[config.mk]
export PLATFORM = asap7
export DESIGN_NAME = xadc_argmax_sweep_flat
export DESIGN_NICKNAME = d
export VERILOG_FILES = /design/src/rtl/xadc_argmax_sweep_if.sv /design/src/rtl/xadc_argmax_sweep.sv /design/src/flat_wrapper.sv
export SDC_FILE = /design/constraint.sdc
export NUM_CORES = 1
export LEC_CHECK = 0
export BUFFER_PORTS_ARGS = -buffer_cell BUFx2_ASAP7_75t_R
export CAP_MARGIN = 20
export CORE_UTILIZATION = 50
export CORNER = WC
export DETAILED_ROUTE_END_ITERATION = 8
export GPL_TIMING_DRIVEN = 1
export PLACE_DENSITY_LB_ADDON = 0.12
export SKIP_CTS_REPAIR_TIMING = 1
export SYNTH_ARGS = -nofsm -noshare
export SYNTH_HDL_FRONTEND = slang
export SYNTH_SLANG_ARGS = --single-unit
[constraint.sdc]
# times in ps, capacitances in fF
create_clock -name clk -period 490 [get_ports clk]
set_clock_uncertainty 5 [all_clocks]
set_input_delay 0 -clock clk [delete_from_list [all_inputs] [get_ports clk]]
set_output_delay 0 -clock clk [all_outputs]
set_load 0.5 [all_outputs]
[src/rtl/xadc_argmax_sweep_if.sv]
// DRP port between the XADC primitive (slave) and a DRP reader (master).
// drp_do carries the primitive's DO output; "do" itself is a reserved word in SystemVerilog.
interface xadc_argmax_sweep_if;
    logic [6:0]  daddr;
    logic        den;
    logic        dwe;
    logic [15:0] di;
    logic [15:0] drp_do;
    logic        drdy;

    modport master (output daddr, den, dwe, di, input drp_do, drdy);
    modport slave  (input daddr, den, dwe, di, output drp_do, drdy);
endinterface

[src/rtl/xadc_argmax_sweep.sv]
// Reads NUM_CH XADC status registers over DRP after every end-of-sequence and publishes
// the argmax channel. Define XADC_SWEEP_TIMEOUT_EN to abort a sweep on a missing DRDY.
//
// state | meaning
// IDLE  | waiting for eos; drdy ignored
// REQ   | den pulse for channel idx
// WAIT  | waiting for drdy of channel idx
module xadc_argmax_sweep #(
    parameter int         NUM_CH         = 4,
    parameter logic [6:0] BASE_ADDR      = 7'h10,
    parameter int         DATA_W         = 12,
    parameter int         TIMEOUT_CYCLES = 64,
    localparam int        IDX_W          = ($clog2(NUM_CH) > 1) ? $clog2(NUM_CH) : 1
) (
    input  logic                       clk,
    input  logic                       rst,
    input  logic                       eos,
    xadc_argmax_sweep_if.master        drp,
    output logic [NUM_CH*DATA_W-1:0]   measured,
    output logic [IDX_W-1:0]           network_output,
    output logic [DATA_W-1:0]          max_value,
    output logic                       result_valid,
    output logic                       timeout_err
);

    typedef enum logic [1:0] {IDLE, REQ, WAIT} state_t;

    state_t              state, state_nxt;
    logic [IDX_W-1:0]    idx, idx_nxt;
    logic                den_q, den_nxt;
    logic [6:0]          daddr_q, daddr_nxt;
    logic [DATA_W-1:0]   run_max, run_max_nxt;
    logic [IDX_W-1:0]    run_idx, run_idx_nxt;
    logic [IDX_W-1:0]    net_nxt;
    logic [DATA_W-1:0]   max_nxt;
    logic                valid_nxt;
    logic                capture;
    logic                last_ch;
    logic                better;
    logic [DATA_W-1:0]   sample;
    logic                unused_do;

    assign drp.den   = den_q;
    assign drp.daddr = daddr_q;
    assign drp.dwe   = 1'b0;
    assign drp.di    = '0;

    // Results are left-justified in the status registers; low bits are dropped.
    assign sample    = drp.drp_do[15 -: DATA_W];
    assign unused_do = ^drp.drp_do;
    assign last_ch   = (idx == IDX_W'(NUM_CH - 1));
    assign better    = (idx == '0) || (sample > run_max);

`ifdef XADC_SWEEP_TIMEOUT_EN
    localparam int CNT_W = $clog2(TIMEOUT_CYCLES + 1);
    logic [CNT_W-1:0] tmr, tmr_nxt;
    logic             tout_nxt;
`else
    localparam int UNUSED_TIMEOUT = TIMEOUT_CYCLES;
    assign timeout_err = 1'b0;
`endif

    always_comb begin
        state_nxt   = state;
        idx_nxt     = idx;
        den_nxt     = 1'b0;
        daddr_nxt   = '0;
        run_max_nxt = run_max;
        run_idx_nxt = run_idx;
        net_nxt     = network_output;
        max_nxt     = max_value;
        valid_nxt   = 1'b0;
        capture     = 1'b0;
`ifdef XADC_SWEEP_TIMEOUT_EN
        tmr_nxt     = tmr;
        tout_nxt    = 1'b0;
`endif
        case (state)
            IDLE: begin
                if (eos) begin
                    state_nxt = REQ;
                    idx_nxt   = '0;
                    den_nxt   = 1'b1;
                    daddr_nxt = BASE_ADDR;
                end
            end
            REQ: begin
                state_nxt = WAIT;
`ifdef XADC_SWEEP_TIMEOUT_EN
                tmr_nxt   = CNT_W'(TIMEOUT_CYCLES);
`endif
            end
            WAIT: begin
                if (drp.drdy) begin
                    capture     = 1'b1;
                    run_max_nxt = better ? sample : run_max;
                    run_idx_nxt = better ? idx : run_idx;
                    if (last_ch) begin
                        state_nxt = IDLE;
                        valid_nxt = 1'b1;
                        net_nxt   = run_idx_nxt;
                        max_nxt   = run_max_nxt;
                    end else begin
                        state_nxt = REQ;
                        idx_nxt   = idx + 1'b1;
                        den_nxt   = 1'b1;
                        daddr_nxt = BASE_ADDR + 7'(idx) + 7'd1;
                    end
                end
`ifdef XADC_SWEEP_TIMEOUT_EN
                // Down-counter: the cycle it would hit zero without drdy is the timeout.
                else if (tmr == CNT_W'(1)) begin
                    state_nxt = IDLE;
                    tout_nxt  = 1'b1;
                end else begin
                    tmr_nxt = tmr - 1'b1;
                end
`endif
            end
            default: state_nxt = IDLE;
        endcase
    end

    always_ff @(posedge clk or posedge rst) begin
        if (rst) begin
            state          <= IDLE;
            idx            <= '0;
            den_q          <= 1'b0;
            daddr_q        <= '0;
            run_max        <= '0;
            run_idx        <= '0;
            network_output <= '0;
            max_value      <= '0;
            result_valid   <= 1'b0;
            measured       <= '0;
`ifdef XADC_SWEEP_TIMEOUT_EN
            tmr            <= '0;
            timeout_err    <= 1'b0;
`endif
        end else begin
            state          <= state_nxt;
            idx            <= idx_nxt;
            den_q          <= den_nxt;
            daddr_q        <= daddr_nxt;
            run_max        <= run_max_nxt;
            run_idx        <= run_idx_nxt;
            network_output <= net_nxt;
            max_value      <= max_nxt;
            result_valid   <= valid_nxt;
            if (capture) begin
                measured[int'(idx)*DATA_W +: DATA_W] <= sample;
            end
`ifdef XADC_SWEEP_TIMEOUT_EN
            tmr            <= tmr_nxt;
            timeout_err    <= tout_nxt;
`endif
        end
    end

endmodule

[src/flat_wrapper.sv]
// flat-port wrapper written by rule: the top's interface ports become plain ports
module xadc_argmax_sweep_flat 
#(
    parameter int         NUM_CH         = 4,
    parameter logic [6:0] BASE_ADDR      = 7'h10,
    parameter int         DATA_W         = 12,
    parameter int         TIMEOUT_CYCLES = 64,
    localparam int        IDX_W          = ($clog2(NUM_CH) > 1) ? $clog2(NUM_CH) : 1
)
  (clk, rst, eos, measured, network_output, max_value, result_valid, timeout_err, drp_daddr, drp_den, drp_dwe, drp_di, drp_drp_do, drp_drdy);
  xadc_argmax_sweep_if drp_i ();
  input  logic clk;
  input  logic rst;
  input  logic eos;
  output logic [NUM_CH*DATA_W-1:0] measured;
  output logic [IDX_W-1:0] network_output;
  output logic [DATA_W-1:0] max_value;
  output logic result_valid;
  output logic timeout_err;
  output wire logic [$bits(drp_i.daddr)-1:0] drp_daddr;
  output wire logic [$bits(drp_i.den)-1:0] drp_den;
  output wire logic [$bits(drp_i.dwe)-1:0] drp_dwe;
  output wire logic [$bits(drp_i.di)-1:0] drp_di;
  input wire logic [$bits(drp_i.drp_do)-1:0] drp_drp_do;
  input wire logic [$bits(drp_i.drdy)-1:0] drp_drdy;
  assign drp_daddr = drp_i.daddr;
  assign drp_den = drp_i.den;
  assign drp_dwe = drp_i.dwe;
  assign drp_di = drp_i.di;
  assign drp_i.drp_do = drp_drp_do;
  assign drp_i.drdy = drp_drdy;
  xadc_argmax_sweep #(.NUM_CH(NUM_CH), .BASE_ADDR(BASE_ADDR), .DATA_W(DATA_W), .TIMEOUT_CYCLES(TIMEOUT_CYCLES)) u_core (.clk(clk), .rst(rst), .eos(eos), .drp(drp_i), .measured(measured), .network_output(network_output), .max_value(max_value), .result_valid(result_valid), .timeout_err(timeout_err));
endmodule
[asap7_excerpts/config.mk]
# From asap7/config.mk (excerpt)
# The design's config.mk overrides what is set with ?=.
export DONT_USE_CELLS          = *x1p*_ASAP7* *xp*_ASAP7*
export DONT_USE_CELLS          += SDF* ICG*
export IO_PLACER_H             ?= M4
export IO_PLACER_V             ?= M5
export MIN_ROUTING_LAYER       ?= M2
export MIN_CLK_ROUTING_LAYER   ?= M4
export MAX_ROUTING_LAYER       ?= M7
[asap7_excerpts/tech.lef]
# From asap7/lef/asap7_tech_1x_201209.lef (excerpt)
LAYER M2
  TYPE ROUTING ;
  DIRECTION HORIZONTAL ;
  WIDTH 0.018 ;
  PITCH 0.045 0.036 ;
END M2
LAYER M3
  TYPE ROUTING ;
  DIRECTION VERTICAL ;
  PITCH 0.036 ;
  WIDTH 0.018 ;
END M3
LAYER M4
  TYPE ROUTING ;
  DIRECTION HORIZONTAL ;
  PITCH 0.048 ;
  WIDTH 0.024 ;
END M4
LAYER M5
  TYPE ROUTING ;
  DIRECTION VERTICAL ;
  PITCH 0.048 ;
  WIDTH 0.024 ;
END M5
LAYER M6
  TYPE ROUTING ;
  DIRECTION HORIZONTAL ;
  PITCH 0.064 ;
  WIDTH 0.032 ;
END M6
LAYER M7
  TYPE ROUTING ;
  DIRECTION VERTICAL ;
  PITCH 0.064 ;
  WIDTH 0.032 ;
  TYPE ROUTING ;
  DIRECTION VERTICAL ;
END M7
# From asap7/lef/asap7sc7p5t_28_R_1x_220121a.lef (excerpt)
SITE asap7sc7p5t
  CLASS CORE ;
  SIZE 0.054 BY 0.270 ;
END asap7sc7p5t
[asap7_excerpts/setRC.tcl]
# From asap7/setRC.tcl (excerpt)
# Resistance in kohm and capacitance in fF, per um of wire. Final timing uses extracted values instead.
set_layer_rc -layer M2 -resistance 4.62311E-02 -capacitance 1.84542E-01
set_layer_rc -layer M3 -resistance 3.63251E-02 -capacitance 1.53955E-01
set_layer_rc -layer M4 -resistance 2.03083E-02 -capacitance 1.89434E-01
set_layer_rc -layer M5 -resistance 1.93005E-02 -capacitance 1.71593E-01
set_layer_rc -layer M6 -resistance 1.18619E-02 -capacitance 1.76146E-01
set_layer_rc -layer M7 -resistance 1.25311E-02 -capacitance 1.47030E-01
set_wire_rc -signal -resistance 3.23151E-02 -capacitance 1.73323E-01
set_wire_rc -clock -resistance 5.13971E-02 -capacitance 1.44549E-01
[asap7_excerpts/cells.lib]
/* Excerpt of the cell library that the flow read, with its values unchanged. It holds, for a
   selection of cell families, the type with the most total area after synthesis of the first run.
   It also covers part of the worst setup path after synthesis of the first run. Some of that path's
   arcs have their delay table, in full. All files have the units and conditions of the first.
   Everything else is left out. */
/* asap7/lib/NLDM/asap7sc7p5t_AO_RVT_SS_nldm_211120.lib.gz */
library (asap7sc7p5t_AO_RVT_SS_nldm_211120) {
  delay_model : table_lookup;
  capacitive_load_unit (1,ff);
  leakage_power_unit : "1pW";
  time_unit : "1ps";
  voltage_unit : "1V";
  nom_temperature : 100;
  nom_voltage : 0.63;
  operating_conditions (PVT_0P63V_100C) {
    process : 1;
    temperature : 100;
    voltage : 0.63;
  }
  lu_table_template (delay_template_7x7_x1) {
    variable_1 : input_net_transition;
    variable_2 : total_output_net_capacitance;
  }
  cell (AOI211x1_ASAP7_75t_R) {
    area : 0.17496;
    pin (Y) {
      direction : output;
      function : "(!A1 * !B * !C) + (!A2 * !B * !C)";
      timing () {
        related_pin : "A1";
        timing_sense : negative_unate;
        timing_type : combinational;
        cell_fall (delay_template_7x7_x1) {
          index_1 ("5, 10, 20, 40, 80, 160, 320");
          index_2 ("0.72, 1.44, 2.88, 5.76, 11.52, 23.04, 46.08");
          values ( \
            "20.0513, 26.5574, 39.3352, 64.6079, 114.926, 215.311, 415.942", \
            "21.3369, 27.8431, 40.6464, 65.9334, 116.217, 216.664, 417.283", \
            "23.917, 30.4087, 43.3054, 68.5675, 118.867, 219.301, 419.899", \
            "29.0513, 35.7462, 48.6161, 73.9277, 124.267, 224.725, 425.278", \
            "37.3267, 45.2822, 59.1194, 84.3061, 134.562, 235.325, 435.829", \
            "50.3652, 59.7646, 76.7004, 105.448, 156.728, 257.14, 457.487", \
            "69.8661, 82.2833, 103.992, 139.109, 197.706, 300.8, 500.796" \
          );
        }
      }
    }
    pin (A1) {
      direction : input;
      capacitance : 0.760731;
    }
    pin (A2) {
      direction : input;
      capacitance : 0.842862;
    }
    pin (B) {
      direction : input;
      capacitance : 0.820116;
    }
    pin (C) {
      direction : input;
      capacitance : 0.904409;
    }
  }
  cell (AOI21x1_ASAP7_75t_R) {
    area : 0.11664;
    leakage_power () {
      value : 1808.77;
    }
    pin (Y) {
      direction : output;
      function : "(!A1 * !B) + (!A2 * !B)";
    }
    pin (A1) {
      direction : input;
      capacitance : 1.02945;
    }
    pin (A2) {
      direction : input;
      capacitance : 0.885352;
    }
    pin (B) {
      direction : input;
      capacitance : 1.06635;
    }
  }
}
/* asap7/lib/NLDM/asap7sc7p5t_INVBUF_RVT_SS_nldm_220122.lib.gz */
library (asap7sc7p5t_INVBUF_RVT_SS_nldm_211120) {
  lu_table_template (delay_template_7x7_x1) {
    variable_1 : input_net_transition;
    variable_2 : total_output_net_capacitance;
  }
  cell (BUFx2_ASAP7_75t_R) {
    area : 0.0729;
    leakage_power () {
      value : 1885.9;
    }
    pin (Y) {
      direction : output;
      function : "A";
    }
    pin (A) {
      direction : input;
      capacitance : 0.5065;
    }
  }
  cell (BUFx6f_ASAP7_75t_R) {
    area : 0.1458;
    pin (Y) {
      direction : output;
      function : "A";
      timing () {
        related_pin : "A";
        timing_sense : positive_unate;
        timing_type : combinational;
        cell_fall (delay_template_7x7_x1) {
          index_1 ("5, 10, 20, 40, 80, 160, 320");
          index_2 ("2.88, 5.76, 11.52, 23.04, 46.08, 92.16, 184.32");
          values ( \
            "23.4347, 26.8166, 32.4494, 42.4492, 61.4884, 99.0754, 174.014", \
            "25.3251, 28.6431, 34.2268, 44.2316, 63.2571, 100.827, 175.808", \
            "28.8082, 32.1925, 37.8381, 47.8333, 66.8814, 104.484, 179.415", \
            "35.6888, 39.0962, 44.7122, 54.6717, 73.7153, 111.175, 186.126", \
            "45.8207, 49.4843, 55.4354, 65.6246, 84.6795, 122.125, 197.015", \
            "59.1864, 63.2342, 69.599, 80.1976, 99.4632, 136.81, 211.456", \
            "76.2117, 80.7925, 87.8708, 99.0524, 118.571, 156.154, 230.7" \
          );
        }
      }
    }
    pin (A) {
      direction : input;
      capacitance : 1.11924;
    }
  }
  cell (INVx1_ASAP7_75t_R) {
    area : 0.04374;
    leakage_power () {
      value : 707.158;
    }
    pin (Y) {
      direction : output;
      function : "!A";
    }
    pin (A) {
      direction : input;
      capacitance : 0.578766;
    }
  }
}
/* asap7/lib/NLDM/asap7sc7p5t_SEQ_RVT_SS_nldm_220123.lib */
library (asap7sc7p5t_SEQ_RVT_SS_nldm_220123) {
  cell (DFFASRHQNx1_ASAP7_75t_R) {
    area : 0.37908;
    leakage_power () {
      value : 4004.39;
    }
    pin (QN) {
      direction : output;
      function : "IQN";
    }
    pin (CLK) {
      direction : input;
      capacitance : 0.433982;
    }
    pin (D) {
      direction : input;
      capacitance : 0.527811;
    }
    pin (RESETN) {
      direction : input;
      capacitance : 0.704025;
    }
    pin (SETN) {
      direction : input;
      capacitance : 1.02641;
    }
    ff (IQN,IQNN) {
      clear : "!SETN";
      clocked_on : "CLK";
      next_state : "!D";
      preset : "!RESETN";
    }
  }
}
; After elaboration in Yosys (flattened, before gate mapping)
; Index checks and enable logic that the tools add are counted.
[totals]
regBits = 89
inputBits = 20
output_inout_bits = 89
elab_cells = 56
[classes]
add_sub_neg = 4
multipliers = 1
order_cmp = 1
n_eq_ne = 6
n_shift = 2
n_mux = 24
n_reduce_logical = 8
[op_table]
columns = operator, n
row1 = 48-bit bitwise mux, 1
row2 = 12-bit by 33-bit variable shift with 48-bit output (first input constant), 1
row3 = 12-bit by 33-bit variable part select with 48-bit output, 1
row4 = 32-bit negator with 33-bit output, 1
row5 = 7-bit 2-to-1 mux, 2
row6 = 7-bit one-hot mux with 2 select lines, 1
row7 = 12-bit greater-than comparator, 1
row8 = 12-bit 2-to-1 mux, 1
row9 = 2-bit 2-to-1 mux, 6
row10 = 1-bit 2-to-1 mux, 9
row11 = 7-bit by 1-bit adder with 7-bit output (second input constant), 1
row12 = 5-bit by 2-bit adder with 6-bit output (first input constant), 1
row13 = 2-bit inequality test (second input constant), 3
row14 = 2-bit one-hot mux with 3 select lines, 1
row15 = 5-bit 2-to-1 mux, 1
row16 = 2-bit equality test (second input constant), 2
row17 = 2-bit logical NOT, 2
row18 = 2-bit by 2-bit multiplier with 4-bit output (second input constant), 1
row19 = 2-bit one-hot mux with 2 select lines, 1
row20 = 2-bit AND reduction, 2
row21 = 4-bit AND reduction, 1
row22 = 3-bit AND reduction, 1
row23 = 2-bit by 1-bit adder with 2-bit output (second input constant), 1
row24 = 2-bit by 1-bit equality test with 1-bit output (second input constant), 1
row25 = 3 further kinds, 3

; Longest topological paths before layout
; Gate-level depths: netlist of the first run.
[depth]
word_depth = 5
ltp_mapped = 10
ltp_nobuf = 6

; Worst setup path before layout of the first run
; Ideal clock, no wire load.
[synth_path]
path_kind = reg2reg
start = reg u_core.run_max[7]
end = reg u_core.run_max[3]
setup_time_ps = 10.6
t_arrival_ps = 530.7
required_time_ps = 474.4
slack_ps = -56.3
stages_incl_launch_ff = 9
n_path_buf = 2
synth_period_minus_slack_ps = 546.3
cell_sequence = DFFASRHQNx1 > XOR2x2 > AND3x1 > AND3x4 > AOI211x1 > BUFx6f > OR4x1 > OA211x2 > BUFx6f
[synth_between]
elab_chain_len = 3
[synth_lines]
columns = item, line_no
row1 = start: declaration, xadc_argmax_sweep.sv:32  ; logic [DATA_W-1:0] run_max, run_max_nxt;
row2 = start signal: assignment, xadc_argmax_sweep.sv:145  ; run_max <= run_max_nxt;
row3 = 12-bit greater-than comparator, xadc_argmax_sweep.sv:52  ; assign better = (idx == '0) || (sample > run_max);
row4 = 1-bit logical OR, xadc_argmax_sweep.sv:52
row5 = 12-bit 2-to-1 mux, xadc_argmax_sweep.sv:96  ; run_max_nxt = better ? sample : run_max;
; Every way passes these cells.
; A chain may end at the register's enable or synchronous reset.

; Final worst setup path of the first run
[layout_path]
start = reg u_core.run_max[7]
end = reg u_core.run_max[5]
; Same word-level chain as after synthesis.

; The excerpt's cells in the synthesized netlist of the first run
[synth_cells_by_type]
columns = lib_cell, n, total_area_um2
row1 = DFFASRHQNx1, 84, 31.843
row2 = BUFx2, 55, 4.010
row3 = INVx1, 85, 3.718
row4 = AOI21x1, 25, 2.916
row5 = BUFx6f, 14, 2.041
row6 = AOI211x1, 4, 0.700
row7 = other types (26), 204, 21.141
row8 = total, 471, 66.368

; Cell delays on the worst setup path before layout of the first run
; Ideal clock, no wire load.
[synth_launch]
path_kind = reg2reg
launch_clock_arrival_ps = 0.0
[synth_arcs]
columns = lib_cell, pins, edge_in_out, in_slew_ps, output_load_fF, cell_delay_ps
row1 = DFFASRHQNx1, CLK->QN, rise->fall, 0.0, 4.22, 111.6
row2 = XOR2x2, A->Y, fall->rise, 72.6, 1.02, 64.2
row3 = AND3x1, C->Y, rise->rise, 18.4, 0.92, 38.7
row4 = AND3x4, C->Y, rise->rise, 22.9, 1.31, 41.2
row5 = AOI211x1, A1->Y, rise->fall, 16.8, 6.70, 75.9
row6 = BUFx6f, A->Y, fall->fall, 139.2, 5.54, 59.4
row7 = OR4x1, D->Y, fall->fall, 22.4, 0.36, 56.9
row8 = OA211x2, B->Y, fall->fall, 18.6, 1.12, 55.7
row9 = BUFx6f, A->Y, fall->fall, 22.9, 0.52, 27.0
[synth_path_end]
t_arrival_ps = 530.7
required_time_ps = 474.4
slack_ps = -56.3

==> summary.txt, run 1 <==
====================================================================================
Register share of total power .........................................        39.4%
Minimum setup slack among reg-to-reg paths ............................        -4 ps
Cell taking the most area after synthesis ............................. DFFASRHQNx1_ASAP7_75t_R
Net Sw Frac ...........................................................        34.5%
Register-to-Register Path Depth .......................................            8
Die height ............................................................      13.5 um
Routed via count divided by cell count ................................         6.34
Critical path startpoint category .....................................         flop
Fmax ..................................................................     2020 MHz
Commonest register cell after synthesis ............................... DFFASRHQNx1_ASAP7_75t_R
Cells after synthesis .................................................          471
Core Box Area .........................................................      130 um2
Worst voltage drop across the vdd grid ................................      3.17 mV
Total I/O pin count ...................................................          109
Number of H-tree levels ...............................................            3
Most frequent cell after synthesis .................................... INVx1_ASAP7_75t_R
Share of flip-flops with an asynchronous set or reset after synthesis .         100%
Worst Tran Pin Value ..................................................       269 ps
Clock insertion delay at the later pin of the skew report .............        95 ps
Number of warnings printed during yosys synthesis .....................            1
Number of hold-slack violations in the final timing report ............            0
GRT Resource Usage Total ..............................................        9.24%
Static Leakage ........................................................       752 nW
Switching power .......................................................   0.000262 W
R2r endpoint .......................................................... u_core.run_max[5]$_DFFE_PP0P_
CP max FO .............................................................           17
Setup repair after global routing missed its margin ...................         true
Clock buffer depth ....................................................            2
N_diodes ..............................................................            0
Maximum capacitance violations ........................................            0
Detail Route Antenna Nets .............................................            0
Period Utilization, post-route ........................................         101%
Req. time, crit path ..................................................       578 ps
DRC Markers ...........................................................            0
Relative max-transition margin ........................................        16.1%
Full die area .........................................................      183 um2
Unique masters post-synth .............................................           32
Wire length of the first global-routing pass ..........................      2120 um
Std-Cell Rows .........................................................           42
Area share of the largest cell type after synthesis ...................        48.0%
Share of final-layout standard cells stronger than drive strength 1 ...        39.9%
Final worst setup slack ...............................................     -4.07 ps
Die Width .............................................................      13.5 um
Violated checks ....................................................... setup timing
Average detailed-routed wire length per instance ......................      1.89 um
Outcome ............................................................... finished with violations
Number of optimization iterations in the first detailed-route pass ....            4
Via count of the first global-routing pass ............................         4277
CP Class .............................................................. flop to flop
Length of routed M3 wiring ............................................       663 um
Final number of setup-violating endpoints .............................            5
Post-Syn Area per Cell ................................................    0.141 um2
Post-Place Setup Slack ................................................      3.73 ps
Initial detailed-routing violation count ..............................           97
Hold WS ...............................................................      2.58 ps
Arrival time at the worst endpoint ....................................       582 ps
Launch point of the worst reg-to-reg path ............................. u_core.run_max[7]$_DFFE_PP0P_
Clk pwr share .........................................................        12.3%
Weighted congestion at the end of routability-driven global placement .        0.560
Crit. Startpoint ...................................................... u_core.run_max[7]$_DFFE_PP0P_
Internal power of the cells ...........................................   0.000496 W
Slew Limit Fails ......................................................            0
Growth of design area from synthesis to finish ........................        20.9%
Leftover overflow at the end of global routing ........................            0
Largest net degree at the start of global routing .....................           73
Top metal layer carrying routed signals ...............................           M5
Initial Utilization ...................................................        51.1%
Input/output buffers ..................................................           82
Length of routed M4 wiring ............................................       165 um
Period minus WS final .................................................       494 ps
Cell Area, Synth ......................................................     66.4 um2
Dominant cells by area after synthesis ................................ DFFASRHQNx1_ASAP7_75t_R 48%, BUFx2_ASAP7_75t_R 6.0%, INVx1_ASAP7_75t_R 5.6%, AOI21x1_ASAP7_75t_R 4.4%, AND2x2_ASAP7_75t_R 4.2%
TritonCTS clock tree ..................................................         done
Hold WC Path Type ..................................................... input pin to async pin
Total number of vias ..................................................         4790
Sequential element share of the synthesized area ......................        48.0%
Clock sink count ......................................................           84
Crit path capture type ................................................         flop
CTS clock-pin slew for the worst setup and hold paths .................        40 ps
Power density cells ...................................................  9450 nW/um2
Fin nets ..............................................................          687
Clock buffer count from CTS ...........................................            9
Synthesis-stage register bit count ....................................           84
Total wirelength of the detailed-routed design ........................      1430 um
Most used standard cells in the synthesized netlist ................... 85 x INVx1_ASAP7_75t_R, 84 x DFFASRHQNx1_ASAP7_75t_R, 55 x BUFx2_ASAP7_75t_R
Post-detailed-placement half-perimeter wirelength .....................       956 um
Share of total power in combinational logic ...........................        48.3%
Root Driver ........................................................... BUFx4_ASAP7_75t_R
Wl on M2 ..............................................................       543 um
====================================================================================
[how the worst max path moves through the flow]
stage          slack [ps]                               to
2_1_floorplan         -55    u_core.run_max[3]$_DFFE_PP0P_
3_3_place_gp           10  u_core.max_value[8]$_DFFE_PP0P_
3_5_place_dp            4  u_core.max_value[9]$_DFFE_PP0P_
4_1_cts                -3  u_core.max_value[9]$_DFFE_PP0P_
5_1_grt               -12    u_core.run_max[5]$_DFFE_PP0P_
6_report               -4    u_core.run_max[5]$_DFFE_PP0P_
[layout make-up]
class | count | area, um2
clock buffer | 11 | 1.20
tap | 84 | 2.45
timing repair buffer | 151 | 11.3
inverter | 86 | 3.82
multi-input combinational | 229 | 24.5
sequential | 84 | 31.8
tie | 106 | 4.64
fill | 732 | 49.6
clock inverter | 5 | 0.423
[per-layer routing]
metal / global-route usage [%] / vias up
M7: 0 / -
M6: 0 / 0
M5: 3.72 / 0
M4: 3.07 / 64
M3: 17.7 / 335
M2: 21.2 / 2628
M1: - / 1763
[power by group through the flow]
stage,Sequential [W],Clock (W),Combinational (W)
2_1_floorplan,0.000304,0,0.000284
3_3_place_gp,0.000302,0,0.000349
3_5_place_dp,0.000304,0,0.000352
4_1_cts,0.000299,0.0000955,0.000354
5_1_grt,0.000303,0.000100,0.000388
6_report,0.000299,0.0000936,0.000366
[cells in the final DEF, fill, tap and decap left out, drive strengths merged, types with 18 or more instances in the layout]
cell         n
AND2        32
AO21        30
AOI21       25
BUF        162
DFFASRHQN   84
INV         91
NAND2       27
OA211       18
TIEHI       84
TIELO       22
[cell families after synthesis]
group	count (synthesis)	synth area share [%]
compound gates	114	20.1
xor+xnor	9	2.17
buf+inv	157	15.1
flops	84	48.0
other cells	2	0.132
simple gates	105	14.5
[stage by stage]
step	setup TNS, ps	cells	total power, W	instance area (um2)	utilization, %
6_report	-9.67	756	0.000758	80.2	61.8
5_1_grt	-93.2	756	0.000791	80.2	61.8
4_1_cts	-13.9	714	0.000748	77.1	59.4
3_5_place_dp	0	698	0.000656	75.5	58.2
3_3_place_gp	0	698	0.000651	75.5	58.2
2_1_floorplan	-1140	575	0.000588	70.9	-
[critical path, cell delays in order, from the launching register on]
cell	delay, ps
DFFASRHQNx1_ASAP7_75t_R	113
XOR2x2_ASAP7_75t_R	64
AND3x1_ASAP7_75t_R	39
AND3x4_ASAP7_75t_R	39
AOI211x1_ASAP7_75t_R	34
BUFx6f_ASAP7_75t_R	48
BUFx3_ASAP7_75t_R	36
OR4x1_ASAP7_75t_R	50
OA211x2_ASAP7_75t_R	58
[flip-flops by register name, summed over array words and instances (netlist names)]
name,flops
u_core.run_max,12
u_core.max_value,12
u_core.idx,2
u_core.measured,48
u_core.result_valid,1
u_core.run_idx,2
u_core.drp.daddr,3
u_core.network_output,2
u_core.state,2
No activity file was read; power rests on OpenSTA's default activity.
==> inputs of run 2 (changes only) <==
--- a/config.mk
+++ b/config.mk
@@ -7,6 +7,7 @@
 export LEC_CHECK = 0
 export BUFFER_PORTS_ARGS = -buffer_cell BUFx2_ASAP7_75t_R
 export CAP_MARGIN = 20
+export CORE_ASPECT_RATIO = 1.1
 export CORE_UTILIZATION = 50
 export CORNER = WC
 export DETAILED_ROUTE_END_ITERATION = 8
==> run 2 against run 1 <==
- the flow still finishes with violations (setup timing)
- largest cell class unchanged
- critical path depth increased by 1
- critical endpoint is now u_core.max_value[3]$_DFFE_PP0P_
- worst setup slack improved by 2.7 ps
- final cell count increased by 0.79%
- power is 0.66% lower
- die area about the same
- largest power group unchanged
==> summary.txt, run 2 (synthesis results as in run 1) <==
====================================================================================
Critical path startpoint category .....................................         flop
Worst voltage drop across the vdd grid ................................      4.02 mV   +27%
Most used cells in the layout excluding fill and tap cells ............ 148 x BUFx2_ASAP7_75t_R, 84 x INVx1_ASAP7_75t_R, 84 x DFFASRHQNx1_ASAP7_75t_R, 84 x TIEHIx1_ASAP7_75t_R, 32 x AND2x2_ASAP7_75t_R
Number of optimization iterations in the first detailed-route pass ....            4   unchanged
Detail Route Antenna Nets .............................................            0   unchanged
Total Power Consumption ...............................................   0.000753 W   -0.66%
Std-Cell Rows .........................................................           44   +4.8%
Max FFs per register ..................................................           48   unchanged
Growth of design area from synthesis to finish ........................        21.4%
Largest registers ..................................................... u_core.measured (48), u_core.max_value (12), u_core.run_max (12)
Initial Utilization ...................................................        51.2%   +0.092 points
Period Utilization, post-route ........................................         100%   -0.56 points
Post-route cell area ..................................................     80.6 um2   +0.40%
Top metal layer carrying routed signals ...............................           M5
Initial detailed-routing violation count ..............................          131   +35%
Share of final-layout standard cells stronger than drive strength 1 ...        40.2%   +0.33 points
Input/output buffers ..................................................           82   unchanged
Post-placement cell area ..............................................     75.3 um2   -0.29%
Internal power of the cells ...........................................   0.000494 W   -0.45%
Net Sw Frac ...........................................................        34.3%   -0.14 points
Clock insertion delay at the later pin of the skew report .............        95 ps   about the same
Clock sink count ......................................................           84   unchanged
Average detailed-routed wire length per instance ......................      1.90 um   +0.25%
Switching power .......................................................   0.000259 W   -1.1%
Leftover overflow at the end of global routing ........................            0   unchanged
Violated checks ....................................................... setup timing
Outcome ............................................................... finished with violations
Weighted congestion at the end of routability-driven global placement .        0.563   +0.50%
CP Class .............................................................. flop to flop
Setup repair after global routing missed its margin ...................         true
Number of hold-slack violations in the final timing report ............            0   unchanged
Largest reg by FF count ............................................... u_core.measured
Total I/O pin count ...................................................          109   unchanged
Setup TNS .............................................................     -4.85 ps   +4.83 ps
Post-detailed-placement half-perimeter wirelength .....................       978 um   +2.3%
Most common library cell in the layout ignoring fill and taps ......... BUFx2_ASAP7_75t_R
CTS clock-pin slew for the worst setup and hold paths .................        39 ps   about the same
Crit path capture type ................................................         flop
Die Width .............................................................      13.0 um   -4.0%
Length of routed M3 wiring ............................................       702 um   +5.9%
Fmax ..................................................................     2040 MHz   +0.56%
Final worst setup slack ...............................................     -1.34 ps   +2.73 ps
Maximum capacitance violations ........................................            0   unchanged
Static Leakage ........................................................       752 nW   about the same
Die height ............................................................      14.1 um   +4.1%
Period minus WS final .................................................       491 ps   -2.73 ps
DRC Markers ...........................................................            0   unchanged
TritonCTS clock tree ..................................................         done
Full die area .........................................................      183 um2   about the same
Req. time, crit path ..................................................       572 ps   -5 ps
Relative max-transition margin ........................................        45.3%   +29 points
Root Driver ........................................................... BUFx4_ASAP7_75t_R
Fin nets ..............................................................          689   +0.29%
Worst Tran Pin Value ..................................................       175 ps   -93.6 ps
Largest net degree at the start of global routing .....................           46   -37%
Clk pwr share .........................................................        12.4%   about the same
Post-Place Setup Slack ................................................     -5.69 ps   -9.42 ps
Hold WC Path Type ..................................................... input pin to flop
Register share of total power .........................................        39.5%   about the same
Total wirelength of the detailed-routed design ........................      1450 um   +1.0%
Slew Limit Fails ......................................................            0   unchanged
Arrival time at the worst endpoint ....................................       574 ps   -8 ps
Core Box Area .........................................................      130 um2   -0.18%
Total number of vias ..................................................         4794   +0.084%
N_diodes ..............................................................            0   unchanged
Number of H-tree levels ...............................................            3   unchanged
Share of total power in combinational logic ...........................        48.2%   about the same
Wl on M2 ..............................................................       534 um   -1.7%
Core occupancy in the finished layout .................................        62.2%   +0.36 points
CP max FO .............................................................           18   +1
Length of routed M4 wiring ............................................       159 um   -3.6%
Final number of setup-violating endpoints .............................            5   unchanged
Power density cells ...................................................  9350 nW/um2   -1.1%
GRT Resource Usage Total ..............................................        9.09%   -0.15 points
Clock buffer count from CTS ...........................................            9   unchanged
Final-layout fill cell count ..........................................          752   +2.7%
Routed via count divided by cell count ................................         6.29   -0.70%
Clock buffer depth ....................................................            2   unchanged
Via count of the first global-routing pass ............................         4202   -1.8%
Wire length of the first global-routing pass ..........................      2110 um   -0.61%
====================================================================================
## run 2: final timing paths
check	startpoint	to	slack, ps	cells past startpoint
max in group asynchronous	rst	u_core.run_max[2]$_DFFE_PP0P_	402	6
max	u_core.run_max[7]$_DFFE_PP0P_	u_core.max_value[3]$_DFFE_PP0P_	-1	9
max reg2reg	u_core.run_max[7]$_DFFE_PP0P_	u_core.max_value[3]$_DFFE_PP0P_	-1	9
min in group asynchronous	rst	u_core.measured[14]$_DFFE_PP0P_	17	6
min reg2reg	u_core.measured[1]$_DFFE_PP0P_	u_core.measured[1]$_DFFE_PP0P_	79	1
min	eos	u_core.idx[0]$_DFFE_PP0P_	8	6
## run 2: per-stage QoR
step | hold WS (ps) | cells
after floorplan | 8.03 | 575
after global placement | 37.9 | 699
after detailed placement | 38.5 | 699
after CTS | -70.0 | 715
after global routing | 3.57 | 762
final | 7.56 | 762
## run 2: power groups by stage
stage	combinational, W	clock, W	sequential [W]
floorplan	0.000284	0	0.000304
global placement	0.000351	0	0.000301
detailed placement	0.000354	0	0.000302
CTS	0.000355	0.0000939	0.000298
global route	0.000384	0.0000993	0.000301
finish	0.000363	0.0000931	0.000297
## run 2: layout make-up
| cell class | count | area (um2) | share of cell area (%) |
|---|---|---|---|
| clock inverters | 3 | 0.248 | 0.308 |
| well taps | 88 | 2.57 | 3.19 |
| flip-flops and latches | 84 | 31.8 | 39.5 |
| repair buffers | 153 | 11.5 | 14.3 |
| clock buffers | 13 | 1.34 | 1.67 |
| multi-input cells | 229 | 24.6 | 30.5 |
| tie cells | 106 | 4.64 | 5.76 |
| inverters | 86 | 3.82 | 4.74 |
## run 2: critical path, stage by stage, from the launching register on
cell and delay, ps:
DFFASRHQNx1_ASAP7_75t_R 104, BUFx3_ASAP7_75t_R 45, AO22x1_ASAP7_75t_R 41, AO221x1_ASAP7_75t_R 44, OA211x2_ASAP7_75t_R 50, AOI211x1_ASAP7_75t_R 33
BUFx6f_ASAP7_75t_R 49, OAI21x1_ASAP7_75t_R 23, BUFx6f_ASAP7_75t_R 42, OA222x2_ASAP7_75t_R 49
## run 2: routing by layer
layer  vias to the layer above  track usage (%)
M7                           -                0
M6                           0                0
M5                           0             2.82
M4                          70             3.25
M3                         314             17.7
M2                        2643             20.9
M1                        1767                -
==> inputs of run 3 (changes only) <==
--- a/config.mk
+++ b/config.mk
@@ -5,10 +5,11 @@
 export SDC_FILE = /design/constraint.sdc
 export NUM_CORES = 1
 export LEC_CHECK = 0
+export ABC_AREA = 1
 export BUFFER_PORTS_ARGS = -buffer_cell BUFx2_ASAP7_75t_R
 export CAP_MARGIN = 20
 export CORE_ASPECT_RATIO = 1.1
-export CORE_UTILIZATION = 50
+export CORE_UTILIZATION = 51
 export CORNER = WC
 export DETAILED_ROUTE_END_ITERATION = 8
 export GPL_TIMING_DRIVEN = 1
==> run 3 against run 2 <==
- the flow now finishes without violations
- synthesized cell count grew 8.7%
- count of clock-buffer cells in the layout is the same
- wire length shrank 13%
- combinational power grew 20%
- register-to-register slack gained 20 ps
- clock power shrank 0.5%
- maximum frequency grew 4.2%
- largest cell class unchanged
==> summary.txt, run 3 <==
====================================================================================
Outcome ............................................................... finished, final reports clean
Arrival time at the worst endpoint ....................................       526 ps   -47 ps
Req. time, crit path ..................................................       545 ps   -28 ps
Top metal layer carrying routed signals ...............................           M5
Commonest register cell after synthesis ............................... DFFASRHQNx1_ASAP7_75t_R
Most used standard cells in the synthesized netlist ................... 104 x INVx1_ASAP7_75t_R, 85 x NOR2x1_ASAP7_75t_R, 84 x DFFASRHQNx1_ASAP7_75t_R
Leftover overflow at the end of global routing ........................            0   unchanged
Number of H-tree levels ...............................................            3   unchanged
Largest net degree at the start of global routing .....................           47   +2.2%
Most common library cell in the layout ignoring fill and taps ......... BUFx2_ASAP7_75t_R
Worst voltage drop across the vdd grid ................................      4.49 mV   +12%
Clock buffer count from CTS ...........................................            9   unchanged
Unique masters post-synth .............................................           30   -6.3%
Hold Path Origin ...................................................... drp_drp_do[5]
GRT Resource Usage Total ..............................................        8.13%   -0.96 points
Cell Area, Synth ......................................................     71.3 um2   +7.5%
Detail Route Antenna Nets .............................................            0   unchanged
Buffers plus inverters on the worst setup path ........................            3   unchanged
Synthesis-stage register bit count ....................................           84   unchanged
Wl on M2 ..............................................................       489 um   -8.4%
Crit path capture type ................................................         flop
Dominant cells by area after synthesis ................................ DFFASRHQNx1_ASAP7_75t_R 45%, NOR2x1_ASAP7_75t_R 10%, AOI21x1_ASAP7_75t_R 6.4%, INVx1_ASAP7_75t_R 6.4%, AO21x1_ASAP7_75t_R 6.3%
Most used cells in the layout excluding fill and tap cells ............ 148 x BUFx2_ASAP7_75t_R, 102 x INVx1_ASAP7_75t_R, 85 x NOR2x1_ASAP7_75t_R
Total wirelength of the detailed-routed design ........................      1270 um   -13%
Critical path startpoint category .....................................         flop
Period minus WS final .................................................       472 ps   -19.6 ps
Cell taking the most area after synthesis ............................. DFFASRHQNx1_ASAP7_75t_R
Cells after synthesis .................................................          512   +8.7%
Initial Utilization ...................................................        52.3%   +1.0 points
Via count of the first global-routing pass ............................         4394   +4.6%
Length of routed M3 wiring ............................................       619 um   -12%
Growth of design area from synthesis to finish ........................        23.0%
Post-Syn Area per Cell ................................................    0.139 um2   -1.1%
Register-to-Register Path Depth .......................................           11   +2
N_diodes ..............................................................            0   unchanged
Fmax ..................................................................     2120 MHz   +4.2%
CP Class .............................................................. flop to flop
Crit path max-delay family ............................................ compound AO/OA/AOI/OAI gates
Initial detailed-routing violation count ..............................           65   -50%
Length of routed M4 wiring ............................................       102 um   -36%
Routed via count divided by cell count ................................         5.59   -11%
Number of hold-slack violations in the final timing report ............            0   unchanged
Worst Tran Pin Value ..................................................       139 ps   -36.2 ps
Minimum setup slack among reg-to-reg paths ............................        18 ps   +20 ps
Clock buffer depth ....................................................            2   unchanged
Area share of the largest cell type after synthesis ...................        44.6%   -3.3 points
Total number of vias ..................................................         4621   -3.6%
Setup TNS .............................................................         0 ps   +4.85 ps
Most frequent cell after synthesis .................................... INVx1_ASAP7_75t_R
Input/output buffers ..................................................           82   unchanged
Root Driver ........................................................... BUFx4_ASAP7_75t_R
Die Width .............................................................      13.3 um   +2.2%
Post-placement cell count .............................................          763   +9.2%
Depth of the worst hold-timing path ...................................            6   unchanged
Critical Path Most Common Cell ........................................ AOI21x1_ASAP7_75t_R
Core Box Area .........................................................      136 um2   +5.3%
Hold WC Path Type ..................................................... input pin to flop
Std-Cell Rows .........................................................           45   +2.3%
Cell chain of the critical path ....................................... BUFx2, NAND2x1, OAI21x1, AOI21x1, INVx1, NAND3x1, AOI21x1, BUFx2, OAI21x1, NAND2x2, AOI21x1
Largest registers ..................................................... u_core.measured (48), u_core.max_value (12), u_core.run_max (12)
Final Instance Count excl. Fillers ....................................          827   +8.5%
Post-detailed-placement half-perimeter wirelength .....................       923 um   -5.6%
Clock insertion delay at the later pin of the skew report .............        93 ps   about the same
R2r endpoint .......................................................... u_core.run_max[6]$_DFFE_PP0P_
Final number of setup-violating endpoints .............................            0   -5
Weighted congestion at the end of routability-driven global placement .        0.533   -5.4%
Maximum capacitance violations ........................................            0   unchanged
Full die area .........................................................      191 um2   +4.6%
Die height ............................................................      14.4 um   +2.3%
Static Leakage ........................................................       757 nW   +0.60%
Relative max-transition margin ........................................        56.6%   +11 points
Number of warnings printed during yosys synthesis .....................            1   unchanged
Power density cells ...................................................  9400 nW/um2   +0.47%
Period Utilization, post-route ........................................        96.3%   -4.0 points
CTS clock-pin slew for the worst setup and hold paths .................        37 ps   -3 ps
Sequential element share of the synthesized area ......................        44.6%   -3.3 points
Fin nets ..............................................................          754   +9.4%
Core occupancy in the finished layout .................................        64.3%   +2.1 points
CP max FO .............................................................            7   -11
Destination of the worst hold path .................................... u_core.max_value[1]$_DFFE_PP0P_
TritonCTS clock tree ..................................................         done
Crit path largest cell delay ..........................................       114 ps   +10 ps
Hold WS ...............................................................      6.06 ps   -1.50 ps
Setup repair after global routing missed its margin ...................        false
Number of optimization iterations in the first detailed-route pass ....            3   -1
Largest reg by FF count ............................................... u_core.measured
Share of flip-flops with an asynchronous set or reset after synthesis .         100%   unchanged
Total I/O pin count ...................................................          109   unchanged
Wire length of the first global-routing pass ..........................      2040 um   -3.2%
Share of final-layout standard cells stronger than drive strength 1 ...        30.3%   -9.9 points
Max FFs per register ..................................................           48   unchanged
Slew Limit Fails ......................................................            0   unchanged
Launch point of the worst reg-to-reg path ............................. u_core.run_max[1]$_DFFE_PP0P_
Critical path's slowest cell .......................................... DFFASRHQNx1_ASAP7_75t_R
Average detailed-routed wire length per instance ......................      1.53 um   -19%
Clock sink count ......................................................           84   unchanged
DRC Markers ...........................................................            0   unchanged
====================================================================================
==> run 3: logic make-up after synthesis <==
kind of cell	after synthesis	synth area share [%]
fa+ha+maj	1	0.184
other cells	2	0.123
compound gates	112	16.3
buf+inv	159	13.0
xor+xnor	10	2.27
simple gates	144	23.5
flops	84	44.6
==> run 3: final cells by class <==
| class | instances | area (um2) |
|---|---|---|
| tie | 106 | 4.64 |
| clock inverter | 1 | 0.0729 |
| inverter | 108 | 4.87 |
| timing repair buffer | 158 | 12.1 |
| clock buffer | 13 | 1.47 |
| multi-input combinational | 267 | 30.2 |
| tap | 90 | 2.62 |
| sequential | 84 | 31.8 |
| fill | 750 | 48.7 |
==> run 3: stage by stage <==
step / worst slack, ps / power (W) / cell area [um2]
final: 18.3 / 0.000825 / 87.8
after global routing: 2.00 / 0.000862 / 87.8
after CTS: 8.22 / 0.000816 / 84.0
after detailed placement: 10.5 / 0.000723 / 82.4
after global placement: 20.9 / 0.000716 / 82.4
after floorplan: 2.42 / 0.000630 / 75.9
==> run 3: how the worst max path moves through the flow <==
stage	startpoint	to	cells past startpoint
floorplan	u_core.run_max[3]$_DFFE_PP0P_	u_core.run_max[3]$_DFFE_PP0P_	10
global placement	u_core.state[1]$_DFFE_PP0P_	u_core.measured[7]$_DFFE_PP0P_	5
detailed placement	u_core.state[1]$_DFFE_PP0P_	u_core.measured[5]$_DFFE_PP0P_	5
CTS	u_core.state[1]$_DFFE_PP0P_	u_core.measured[5]$_DFFE_PP0P_	6
global route	u_core.run_max[1]$_DFFE_PP0P_	u_core.run_max[2]$_DFFE_PP0P_	11
finish	u_core.run_max[1]$_DFFE_PP0P_	u_core.run_max[6]$_DFFE_PP0P_	11
==> run 3: power breakdown <==
part | internal (W) | leakage, nW | total (W) | switching (W)
Sequential | 0.000248 | 207 | 0.000296 | 0.0000472
Combinational | 0.000205 | 523 | 0.000436 | 0.000231
Clock | 0.0000430 | 26.3 | 0.0000926 | 0.0000496
Total | 0.000496 | 757 | 0.000825 | 0.000328
==> run 3: routing by layer <==
| layer | GRT usage (%) | vias to the layer above |
|---|---|---|
| M1 | - | 1840 |
| M2 | 18.2 | 2493 |
| M3 | 15.9 | 219 |
| M4 | 2.34 | 69 |
| M5 | 3.55 | 0 |
| M6 | 0 | 0 |
| M7 | 0 | - |
==> run 3: worst reg2reg max path, delay by kind of cell, from the launching register on <==
family	cells	stage delay (ps)
AOI/OAI and AO/OA	5	125
buffers and inverters	3	120
DFF	1	114
and+or+nand+nor	3	75
